<file path="src/rtl/cache_arb_pkg.sv">
// Shared types for the cache-to-memory arbiter: FSM states, transaction owner and captured op.
package cache_arb_pkg;

    typedef enum logic [1:0] {
        IDLE,
        SERVE_I,
        SERVE_D,
        DONE
    } arb_state_t;

    typedef enum logic {
        ICACHE,
        DCACHE
    } owner_t;

    typedef enum logic {
        OP_READ,
        OP_WRITE
    } arb_op_t;

    localparam int ADDR_W_DEF = 32;
    localparam int LINE_W_DEF = 256;

endpackage

</file>
<file path="src/rtl/arb_req_reg.sv">
// Capture register for the granted request; holds op/address/wdata stable for a whole transaction.
module arb_req_reg
    import cache_arb_pkg::*;
#(
    parameter int ADDR_W = ADDR_W_DEF,
    parameter int LINE_W = LINE_W_DEF
) (
    input  logic              clk,
    input  logic              rst,
    input  logic              load_i,
    input  arb_op_t           op_i,
    input  logic [ADDR_W-1:0] addr_i,
    input  logic [LINE_W-1:0] wdata_i,
    output arb_op_t           op_o,
    output logic [ADDR_W-1:0] addr_o,
    output logic [LINE_W-1:0] wdata_o
);

    arb_op_t           op_q;
    logic [ADDR_W-1:0] addr_q;
    logic [LINE_W-1:0] wdata_q;

    always_ff @(posedge clk) begin
        if (!rst) begin
            op_q    <= OP_READ;
            addr_q  <= '0;
            wdata_q <= '0;
        end else if (load_i) begin
            op_q    <= op_i;
            addr_q  <= addr_i;
            wdata_q <= wdata_i;
        end
    end

    assign op_o    = op_q;
    assign addr_o  = addr_q;
    assign wdata_o = wdata_q;

endmodule

</file>
<file path="src/rtl/cache_arbiter.sv">
// Serializes icache reads and dcache reads/writebacks onto one line-wide memory port,
// one transaction at a time, and routes the memory response back to the owning cache.
module cache_arbiter
    import cache_arb_pkg::*;
#(
    parameter int ADDR_W  = ADDR_W_DEF,
    parameter int LINE_W  = LINE_W_DEF,
    parameter bit RR_MODE = 1'b1
) (
    input  logic              clk,
    input  logic              rst,
    input  logic              i_pmem_read,
    input  logic [ADDR_W-1:0] i_pmem_address,
    output logic [LINE_W-1:0] i_pmem_rdata,
    output logic              i_pmem_resp,
    input  logic              d_pmem_read,
    input  logic              d_pmem_write,
    input  logic [ADDR_W-1:0] d_pmem_address,
    input  logic [LINE_W-1:0] d_pmem_wdata,
    output logic [LINE_W-1:0] d_pmem_rdata,
    output logic              d_pmem_resp,
    output logic              pmem_read,
    output logic              pmem_write,
    output logic [ADDR_W-1:0] pmem_address,
    output logic [LINE_W-1:0] pmem_wdata,
    input  logic [LINE_W-1:0] pmem_rdata,
    input  logic              pmem_resp
);

    arb_state_t        state_q, state_d;
    owner_t            last_grant_q, last_grant_d;
    owner_t            grant;
    logic              i_req, d_req, serving;
    logic              load;
    arb_op_t           cap_op_d, op_q;
    logic [ADDR_W-1:0] cap_addr_d, addr_q;
    logic [LINE_W-1:0] cap_wdata_d, wdata_q;

    assign i_req   = i_pmem_read;
    assign d_req   = d_pmem_read | d_pmem_write;
    assign serving = (state_q == SERVE_I) || (state_q == SERVE_D);

    // On a tie, round-robin hands the grant to whoever was not served last.
    always_comb begin
        grant = ICACHE;
        if (d_req && (!i_req || !RR_MODE || (last_grant_q == ICACHE))) begin
            grant = DCACHE;
        end
    end

    always_ff @(posedge clk) begin
        if (!rst) begin
            state_q      <= IDLE;
            last_grant_q <= ICACHE;
        end else begin
            state_q      <= state_d;
            last_grant_q <= last_grant_d;
        end
    end

    always_comb begin
        state_d      = state_q;
        last_grant_d = last_grant_q;
        load         = 1'b0;
        cap_op_d     = OP_READ;
        cap_addr_d   = i_pmem_address;
        cap_wdata_d  = '0;
        i_pmem_resp  = 1'b0;
        d_pmem_resp  = 1'b0;
        case (state_q)
            IDLE: begin
                if (i_req || d_req) begin
                    load = 1'b1;
                    if (grant == DCACHE) begin
                        cap_op_d    = d_pmem_write ? OP_WRITE : OP_READ;
                        cap_addr_d  = d_pmem_address;
                        cap_wdata_d = d_pmem_wdata;
                        state_d     = SERVE_D;
                    end else begin
                        state_d = SERVE_I;
                    end
                end
            end
            SERVE_I: begin
                if (pmem_resp) begin
                    i_pmem_resp  = 1'b1;
                    last_grant_d = ICACHE;
                    state_d      = DONE;
                end
            end
            SERVE_D: begin
                if (pmem_resp) begin
                    d_pmem_resp  = 1'b1;
                    last_grant_d = DCACHE;
                    state_d      = DONE;
                end
            end
            DONE:    state_d = IDLE;
            default: state_d = IDLE;
        endcase
    end

    arb_req_reg #(
        .ADDR_W (ADDR_W),
        .LINE_W (LINE_W)
    ) u_req_reg (
        .clk     (clk),
        .rst     (rst),
        .load_i  (load),
        .op_i    (cap_op_d),
        .addr_i  (cap_addr_d),
        .wdata_i (cap_wdata_d),
        .op_o    (op_q),
        .addr_o  (addr_q),
        .wdata_o (wdata_q)
    );

    // Memory-side signals come only from the capture register, so requester changes cannot leak through.
    assign pmem_read    = serving && (op_q == OP_READ);
    assign pmem_write   = serving && (op_q == OP_WRITE);
    assign pmem_address = addr_q;
    assign pmem_wdata   = wdata_q;
    assign i_pmem_rdata = pmem_rdata;
    assign d_pmem_rdata = pmem_rdata;

endmodule

</file>
<file path="config.mk">
export PLATFORM = ihp-sg13g2
export DESIGN_NAME = cache_arbiter
export DESIGN_NICKNAME = d
export VERILOG_FILES = /design/src/rtl/cache_arb_pkg.sv /design/src/rtl/arb_req_reg.sv /design/src/rtl/cache_arbiter.sv
export SDC_FILE = /design/constraint.sdc
export NUM_CORES = 1
export LEC_CHECK = 0
export BUFFER_PORTS_ARGS = -buffer_cell sg13g2_buf_2
export CELL_PAD_IN_SITES_DETAIL_PLACEMENT = 0
export CELL_PAD_IN_SITES_GLOBAL_PLACEMENT = 1
export CORE_AREA = 18 18 460 463
export DETAILED_ROUTE_END_ITERATION = 12
export DIE_AREA = 0 0 478 481
export PLACE_DENSITY = 0.46
export SYNTH_ARGS = -nofsm -noshare
export SYNTH_HDL_FRONTEND = slang
export SYNTH_SLANG_ARGS = --single-unit
</file>
<file path="constraint.sdc">
create_clock -name clk -period 2.9 [get_ports clk]
set_clock_uncertainty 0.1 [all_clocks]
set_input_delay 0.435 -clock clk [delete_from_list [all_inputs] [get_ports clk]]
set_output_delay 0.435 -clock clk [all_outputs]
set_load 0.02 [all_outputs]
</file>
==> results of run 1 <==
## worst reg2reg max path: stages (launching register included)
cell      delay (ps)
dfrbpq_1         200
nor2_2           110
and3_1           310
buf_1            260
buf_1            220
buf_1            220
a22oi_1          120
nor2_1            60
## per-layer routing
metal | global-route usage | vias to the layer above | wire length (µm) | share of wire
Metal4 | 0.00770 | 89 | 3060 | 0.024
Metal1 | - | 5799 | - | -
Metal3 | 0.124 | 314 | 62900 | 0.50
Metal5 | 0.00442 | - | 2290 | 0.018
Metal2 | 0.138 | 5791 | 58200 | 0.46
## cell usage in the layout (no fill, tap or decap), drive strengths merged, types with 2 or more instances in the layout
cell type / netlist / layout
a21oi: 65 / 65
a22oi: 257 / 257
and2: 2 / 2
buf: 617 / 825
dfrbpq: 292 / 292
inv: 3 / 6
nand2: 35 / 35
nor2: 262 / 262
nor2b: 3 / 3
nor3: 2 / 2
o21ai: 34 / 34
tiehi: 1 / 292
## state kept, by name, indices dropped and copies added (netlist names)
name,count
u_req_reg.wdata_o,256
u_req_reg.addr_o,32
state_q,2
u_req_reg.op_o,1
last_grant_q,1
## final timing paths
check                           slack, ps                                  end
worst max-delay path                 1130   u_req_reg.wdata_o[45]$_SDFFE_PN0P_
worst min-delay path                  200  u_req_reg.wdata_o[234]$_SDFFE_PN0P_
worst max register to register       1180  u_req_reg.wdata_o[126]$_SDFFE_PN0P_
worst min register to register        200  u_req_reg.wdata_o[234]$_SDFFE_PN0P_
## cell families after synthesis
logic type	count (synthesis)	share of synthesized area
other	1	0.000285
and+or+nand+nor	308	0.0890
buffers and inverters	620	0.202
DFF	292	0.563
AOI/OAI and AO/OA	358	0.146
## power breakdown
| group | internal, mW | total, mW | switching (mW) |
|---|---|---|---|
| sequential | 6.78 | 7.18 | 0.401 |
| combinational | 1.42 | 4.31 | 2.90 |
| clock | 2.46 | 3.86 | 1.39 |
## cell type report
type	count	area [µm²]	area share
inverter	3	18.1	0.000576
sequential	292	14300	0.454
timing repair buffer	776	6810	0.216
multi-input combinational	666	5990	0.190
clock buffer	49	2220	0.0706
tie	292	2120	0.0673
clock inverter	3	18.1	0.000576
## through the flow
| stage | hold slack (ps) | power (mW) | utilization |
|---|---|---|---|
| after global placement | 193 | 11.7 | 0.150 |
| after floorplan | 187 | 10.2 | - |
| after detailed placement | 199 | 11.7 | 0.150 |
| after global routing | 148 | 16.2 | 0.161 |
| final | 202 | 15.4 | 0.161 |
| after CTS | 134 | 15.6 | 0.161 |
==> results.sh, run 1 <==
export IMPL_status="finished clean"
export IMPL_grt_max_degree=9
export IMPL_clock_root_buffer="buf_16"
export IMPL_via_count=11993
export IMPL_wire_length_of_the_first_global_routing_pass_um=158000
export IMPL_ys_types=24
export IMPL_regToRegStartpoint="state_q[0]$_SDFFE_PN0P_"
export IMPL_lkg_pwr_nw=10300
export IMPL_clk_latency_ps=280
export IMPL_hold_depth=2
export IMPL_reg2reg_depth=7
export IMPL_core_um2=195000
export IMPL_drv_max_cap_violation_count=0
export IMPL_tritoncts_num_sinks=292
export IMPL_synth_top_flop_cell="dfrbpq_1"
export IMPL_cts_reportedPaths_clkPinSlew_ps=20
export IMPL_share_of_post_route_cells_with_drive_strength_above_1=0.326
export IMPL_critPathTopFamily="buffers and inverters"
export IMPL_number_of_design_rule_violations_left_by_the_first_detailed_router_iteration=424
export IMPL_max_rail_drop_vdd_mv=4.84
export IMPL_fill_cells=14395
export IMPL_critical_path_buf_inv_count=5
export IMPL_synth_area_per_cell_um2=16.1
export IMPL_finalSetupViolCount=0
export IMPL_clock_tree_htree_level_count=3
export IMPL_fin_nets=2659
export IMPL_mappedNetlistArea_um2=25400
export IMPL_synth_common_cells="550 x buf_1, 292 x dfrbpq_1, 261 x nor2_1"
export IMPL_cp_num_cells=9
export IMPL_die_y_um=481
export IMPL_drv_fanout=0
export IMPL_timing_critical_path_slowest_cell_delay_ps=240
export IMPL_cts_setup_buffers=0
export IMPL_place_port_buffers=617
export IMPL_cts_tree="built"
export IMPL_gpl_final_weighted_congestion=0.630
export IMPL_fin_max_slew_vios=0
export IMPL_antenna_found_initial=2
export IMPL_synth_top_cells_by_area="dfrbpq_1 56%, buf_1 16%, a22oi_1 11%, nor2_1 7.4%, buf_8 2.5%"
export IMPL_maxClockFrequency_ghz=0.565
export IMPL_cp_max_fo=8
export IMPL_criticalPathCategory="in2reg"
export IMPL_number_of_cts_inserted_buffers=46
export IMPL_timing_critical_path_from_type="input port"
export IMPL_cellPowerDensity_nw_per_um2=488
export IMPL_part_of_the_cycle_the_worst_path_needs=0.610
export IMPL_post_drt_via_cell_ratio=5.76
export IMPL_hold_class="reg2reg"
export IMPL_dpl_worst_slack_ps=816
export IMPL_initial_core_util=0.130
export IMPL_first_global_vias=13446
export IMPL_critical_path_slowest_cell="buf_1"
export IMPL_yosysWarnings=1
export IMPL_floorplan_die_area_um2=230000
export IMPL_postSynthCellCount=1579
export IMPL_worst_slew_margin_rel=0.761
export IMPL_finalHoldViolations=0
export IMPL_setup_repair_after_global_routing_missed_its_margin="false"
export IMPL_cts_hold_buf=0
export IMPL_placed_cells_incl_taps=2029
export IMPL_wl_um=126000
export IMPL_dpl_instance_area_um2=29200
export IMPL_layout_cell_area_non_filler_um2=31500
export IMPL_synth_most_common_cell="buf_1"
export IMPL_synth_area_leader_cell="dfrbpq_1"
export IMPL_worstSetupEndpointType="flop"
export IMPL_worstPathArrival_ps=1830
export IMPL_list_of_cells_traversed_by_the_critical_path="buf_2 > or2_1 > o21ai_1 > buf_8 > buf_1 > buf_1 > buf_1 > a22oi_1 > nor2_1"
export IMPL_synth_seq_area_share=0.563
export IMPL_globalRouteTotalUtil=0.0683
export IMPL_finalWorstSetupSlack_ps=1130
export IMPL_finalSetupTns_ps=0
export IMPL_first_pass_iters=4
export IMPL_route_antenna_remaining_nets=0
export IMPL_die_width_um=478
export IMPL_post_route_min_period_ps=1770
export IMPL_fp_row_count=117
export IMPL_critical_path_startpoint="d_pmem_write"
export IMPL_path_common_cell="buf_1"
export IMPL_hold_path_startpoint="u_req_reg.wdata_o[234]$_SDFFE_PN0P_"
export IMPL_post_cts_resized=0
export IMPL_synth_top_area_share=0.563
export IMPL_dp_hpwl_um=110000
export IMPL_synth_ff_latch_count=292
export IMPL_gr_total_overflow=0
export IMPL_cts_max_path_buffers=3
export IMPL_top_level_ports=1386
export IMPL_layoutNonFillerInstCount=2081
export IMPL_drt_wirelength_per_cell_um=60.8
export IMPL_tapCellCount=0
export IMPL_areaGrowthSynthToFinish_pct=23.8
export IMPL_drc=0
export IMPL_critical_path_required_ps=2960
export IMPL_antenna_cells=0
export IMPL_tightest_slew_ps=599
Note: power is estimated with default switching activity, not from simulation.
==> run 2: changes to the inputs <==
Settings changed: CORE_AREA 18 18 460 463 to 18 18 452 455, DIE_AREA 0 0 478 481 to 0 0 470 473, PLACE_DENSITY 0.46 to 0.49.
Clock period 2.9 ns to 1.6 ns, I/O delays scaled along.
==> results.sh, run 2 (synthesized netlist as in run 1, its figures left out) <==
export IMPL_status="finished clean"
export IMPL_fin_max_slew_vios=0
export IMPL_post_drt_via_cell_ratio=5.49
export IMPL_fp_row_count=115
export IMPL_cts_reportedPaths_clkPinSlew_ps=30
export IMPL_cts_max_path_buffers=3
export IMPL_part_of_the_cycle_the_worst_path_needs=0.908
export IMPL_timing_critical_path_from_type="flop"
export IMPL_antenna_found_initial=2
export IMPL_largest_register_ff_count=256
export IMPL_number_of_design_rule_violations_left_by_the_first_detailed_router_iteration=423
export IMPL_power_total_mw=28.8
export IMPL_drt_wirelength_per_cell_um=52.6
export IMPL_wire_length_of_the_first_global_routing_pass_um=157000
export IMPL_setup_repair_after_global_routing_missed_its_margin="false"
export IMPL_via_count=12920
export IMPL_hold_path_startpoint="d_pmem_wdata[220]"
export IMPL_criticalPathCategory="reg2reg"
export IMPL_die_y_um=473
export IMPL_grt_max_degree=9
export IMPL_maxClockFrequency_ghz=0.688
export IMPL_cellPowerDensity_nw_per_um2=800
export IMPL_globalRouteTotalUtil=0.0694
export IMPL_number_of_cts_inserted_buffers=46
export IMPL_antenna_cells=0
export IMPL_cp_max_fo=8
export IMPL_finalSetupTns_ps=0
export IMPL_floorplan_die_area_um2=222000
export IMPL_clock_tree_htree_level_count=3
export IMPL_layout_core_utilization=0.191
export IMPL_worstSetupEndpointType="flop"
export IMPL_cts_setup_buffers=0
export IMPL_wl_um=124000
export IMPL_initial_core_util=0.135
export IMPL_critical_path_required_ps=1660
export IMPL_mostFrequentLayoutCells="652 x buf_2, 292 x dfrbpq_1, 292 x tiehi"
export IMPL_tritoncts_num_sinks=292
export IMPL_lkg_pwr_nw=9730
export IMPL_regToRegStartpoint="state_q[1]$_SDFFE_PN0P_"
export IMPL_gr_total_overflow=0
export IMPL_post_route_min_period_ps=1450
export IMPL_clock_root_buffer="buf_16"
export IMPL_share_of_post_route_cells_with_drive_strength_above_1=0.309
export IMPL_critical_path_startpoint="state_q[1]$_SDFFE_PN0P_"
export IMPL_areaGrowthSynthToFinish_pct=41.7
export IMPL_core_um2=188000
export IMPL_drv_fanout=0
export IMPL_top_level_ports=1386
export IMPL_drv_max_cap_violation_count=0
export IMPL_finalWorstSetupSlack_ps=147
export IMPL_drc=0
export IMPL_first_pass_iters=4
export IMPL_dpl_worst_slack_ps=0.327
export IMPL_place_port_buffers=617
export IMPL_route_antenna_remaining_nets=0
export IMPL_worst_slew_margin_rel=0.919
export IMPL_fin_nets=2933
export IMPL_tapCellCount=0
export IMPL_die_width_um=470
export IMPL_layout_cell_area_non_filler_um2=36000
export IMPL_clk_latency_ps=290
export IMPL_final_common_cell="buf_2"
export IMPL_finalHoldViolations=0
export IMPL_cts_tree="built"
export IMPL_worstPathArrival_ps=1510
export IMPL_gpl_final_weighted_congestion=0.634
export IMPL_dp_hpwl_um=108000
export IMPL_max_rail_drop_vdd_mv=8.27
export IMPL_hold_class="in2reg"
export IMPL_first_global_vias=14472
export IMPL_finalSetupViolCount=0
export IMPL_dpl_instance_area_um2=29900
export IMPL_tightest_slew_ps=204
==> run 2: cell types whose count changed in the layout (fill, tap and decap cells not counted), sizes merged <==
cell	change
buf	+36
dlygate4sd3	+239
inv	-2
==> run 2: worst paths after layout <==
check                                                      endpoint  slack, ps  cells past startpoint
worst min-delay path            u_req_reg.wdata_o[220]$_SDFFE_PN0P_         60                      3
worst max register to register  u_req_reg.wdata_o[130]$_SDFFE_PN0P_        150                      7
worst max-delay path            u_req_reg.wdata_o[130]$_SDFFE_PN0P_        150                      7
worst min register to register   u_req_reg.wdata_o[71]$_SDFFE_PN0P_        200                      2
==> run 2: worst max-delay path, stage by stage (launching register included) <==
cell	delay [ps]
dfrbpq_1	200
nor2_2	120
and3_1	210
buf_4	180
buf_4	140
buf_1	180
a22oi_1	120
nor2_1	60
==> run 2: through the flow <==
step                hold WS, ps  instances
finish                     60.4       2354
global route               5.55       2354
CTS                       0.125       2351
detailed placement          194       2064
global placement            191       2064
floorplan                   187       1870
==> run 2: final cells by class <==
class | instances | area [µm²]
clock inverters | 1 | 5.44
flip-flops and latches | 292 | 14300
tie cells | 292 | 2120
inverters | 3 | 18.1
repair buffers | 1050 | 11400
clock buffers | 50 | 2250
multi-input cells | 666 | 5990
fillers | 13539 | 152000
==> run 2: what timing repair did <==
action	CTS	global route
endpoints found under the hold margin	232	3
setup endpoints to repair	0	5
gates resized for setup	0	2
hold buffers	236	3
==> run 2: report_power, final <==
part / internal [mW] / switching, mW
sequential: 12.3 / 0.710
combinational: 3.53 / 5.28
clock: 4.50 / 2.50
==> run 2: metal layers <==
metal / routed length, µm / vias up / track usage
Metal5: 1810 / - / 0.00365
Metal1: - / 6341 / -
Metal2: 55900 / 6184 / 0.138
Metal4: 4070 / 56 / 0.00906
Metal3: 62100 / 339 / 0.128
==> run 3: changes to the inputs <==
Settings changed: CORE_AREA 18 18 452 455 to 20 20 454 457, DIE_AREA 0 0 470 473 to 0 0 474 477.
==> results.sh, run 3 (synthesized netlist as in run 1, its figures left out) <==
export IMPL_status="finished clean"
export IMPL_setup_repair_after_global_routing_missed_its_margin="false"
export IMPL_worst_slew_margin_rel=0.837
export IMPL_core_um2=187000
export IMPL_max_rail_drop_vdd_mv=9.93
export IMPL_worstSetupEndpointType="output port"
export IMPL_via_count=13091
export IMPL_largest_register_ff_count=256
export IMPL_power_total_mw=28.7
export IMPL_areaGrowthSynthToFinish_pct=43.1
export IMPL_drv_fanout=0
export IMPL_gpl_final_weighted_congestion=0.612
export IMPL_tapCellCount=0
export IMPL_globalRouteTotalUtil=0.0709
export IMPL_cts_max_path_buffers=3
export IMPL_wl_um=128000
export IMPL_cts_setup_buffers=0
export IMPL_number_of_cts_inserted_buffers=46
export IMPL_tritoncts_num_sinks=292
export IMPL_critical_path_buf_inv_count=2
export IMPL_initial_core_util=0.136
export IMPL_clock_root_buffer="buf_16"
export IMPL_lkg_pwr_nw=9620
export IMPL_finalHoldViolations=0
export IMPL_first_global_vias=14896
export IMPL_antenna_found_initial=5
export IMPL_dp_hpwl_um=112000
export IMPL_die_y_um=477
export IMPL_share_of_post_route_cells_with_drive_strength_above_1=0.309
export IMPL_wire_length_of_the_first_global_routing_pass_um=162000
export IMPL_criticalPathCategory="reg2out"
export IMPL_route_antenna_remaining_nets=0
export IMPL_final_common_cell="buf_2"
export IMPL_number_of_design_rule_violations_left_by_the_first_detailed_router_iteration=595
export IMPL_drt_wirelength_per_cell_um=54.0
export IMPL_fin_nets=2952
export IMPL_drc=0
export IMPL_post_route_min_period_ps=1410
export IMPL_hold_class="in2reg"
export IMPL_clk_latency_ps=290
export IMPL_cp_max_fo=4
export IMPL_clock_tree_htree_level_count=3
export IMPL_drv_max_cap_violation_count=0
export IMPL_metal3RoutedLength_um=64200
export IMPL_route_layer_metal2_wl_um=56400
export IMPL_critical_path_required_ps=1260
export IMPL_worst_r2r_setup_slack_ps=190
export IMPL_top_level_ports=1386
export IMPL_final_hold_worst_slack_ps=65.1
export IMPL_worstPathArrival_ps=1070
export IMPL_fp_row_count=114
export IMPL_gr_total_overflow=0
export IMPL_fill_cells=13378
export IMPL_mostFrequentLayoutCells="656 x buf_2, 292 x dfrbpq_1, 292 x tiehi"
export IMPL_part_of_the_cycle_the_worst_path_needs=0.881
export IMPL_die_width_um=474
export IMPL_post_drt_via_cell_ratio=5.51
export IMPL_list_of_cells_traversed_by_the_critical_path="nor2b_1 > nand2_1 > inv_1 > buf_2"
export IMPL_floorplan_die_area_um2=226000
export IMPL_first_pass_iters=4
export IMPL_critPathTopFamily="simple AND/OR/NAND/NOR gates"
export IMPL_timing_critical_path_slowest_cell_delay_ps=260
export IMPL_grt_max_degree=9
export IMPL_place_port_buffers=617
export IMPL_timing_critical_path_from_type="flop"
export IMPL_cellPowerDensity_nw_per_um2=790
export IMPL_cts_tree="built"
export IMPL_cts_reportedPaths_clkPinSlew_ps=30
export IMPL_fin_max_slew_vios=0
export IMPL_finalSetupViolCount=0
export IMPL_critical_path_slowest_cell="nor2b_1"
export IMPL_detailroute_wirelength_metal4_um=4700
export IMPL_maxClockFrequency_ghz=0.710
export IMPL_tightest_slew_ps=408
export IMPL_finalSetupTns_ps=0
run 3: path summary, 6_finish.rpt:
| kind | startpoint | to | cells past startpoint |
|---|---|---|---|
| worst max-delay path | state_q[0]$_SDFFE_PN0P_ | i_pmem_resp | 4 |
| worst min-delay path | d_pmem_wdata[232] | u_req_reg.wdata_o[232]$_SDFFE_PN0P_ | 3 |
| worst max register to register | state_q[0]$_SDFFE_PN0P_ | u_req_reg.addr_o[16]$_SDFFE_PN0P_ | 6 |
| worst min register to register | u_req_reg.wdata_o[236]$_SDFFE_PN0P_ | u_req_reg.wdata_o[236]$_SDFFE_PN0P_ | 2 |
run 3: repair_timing:
action / in CTS / in global routing
hold buffers: 263 / 0
hold endpoints to repair: 254 / 0
resized for setup: 0 / 1
setup endpoints to repair: 0 / 1
run 3: metrics by stage:
step / utilization / instance area, µm² / instances / setup slack [ps]
5_1_grt: 0.195 / 36400 / 2375 / 44.3
4_1_cts: 0.195 / 36400 / 2374 / 102
6_report: 0.195 / 36400 / 2375 / 191
3_5_place_dp: 0.160 / 29800 / 2059 / -11.0
3_3_place_gp: 0.160 / 29800 / 2059 / 8.53
2_1_floorplan: - / 27500 / 1870 / 481
run 3: area by class of cell:
type,instances,area [µm²],area share
antenna,1,5.44,0.000150
sequential,292,14300,0.393
clock inverter,3,18.1,0.000499
tie,292,2120,0.0582
timing repair buffer,1069,11700,0.322
multi-input combinational,666,5990,0.164
inverter,3,18.1,0.000499
clock buffer,49,2220,0.0611
run 3: where the power goes:
group | internal (mW) | switching [mW]
clock network | 4.46 | 2.50
logic | 3.49 | 5.33
registers | 12.3 | 0.666
total | 20.2 | 8.49
run 3: layer usage:
layer | up-vias | share of wire | track usage
Metal5 | - | 0.024 | 0.00613
Metal4 | 117 | 0.037 | 0.0123
Metal3 | 368 | 0.50 | 0.129
Metal2 | 6217 | 0.44 | 0.136
Metal1 | 6389 | - | -
run 3: tightest hold or removal path, stage by stage:
cell     delay, ps
buf_2           60
a22oi_1         70
nor2_1          40
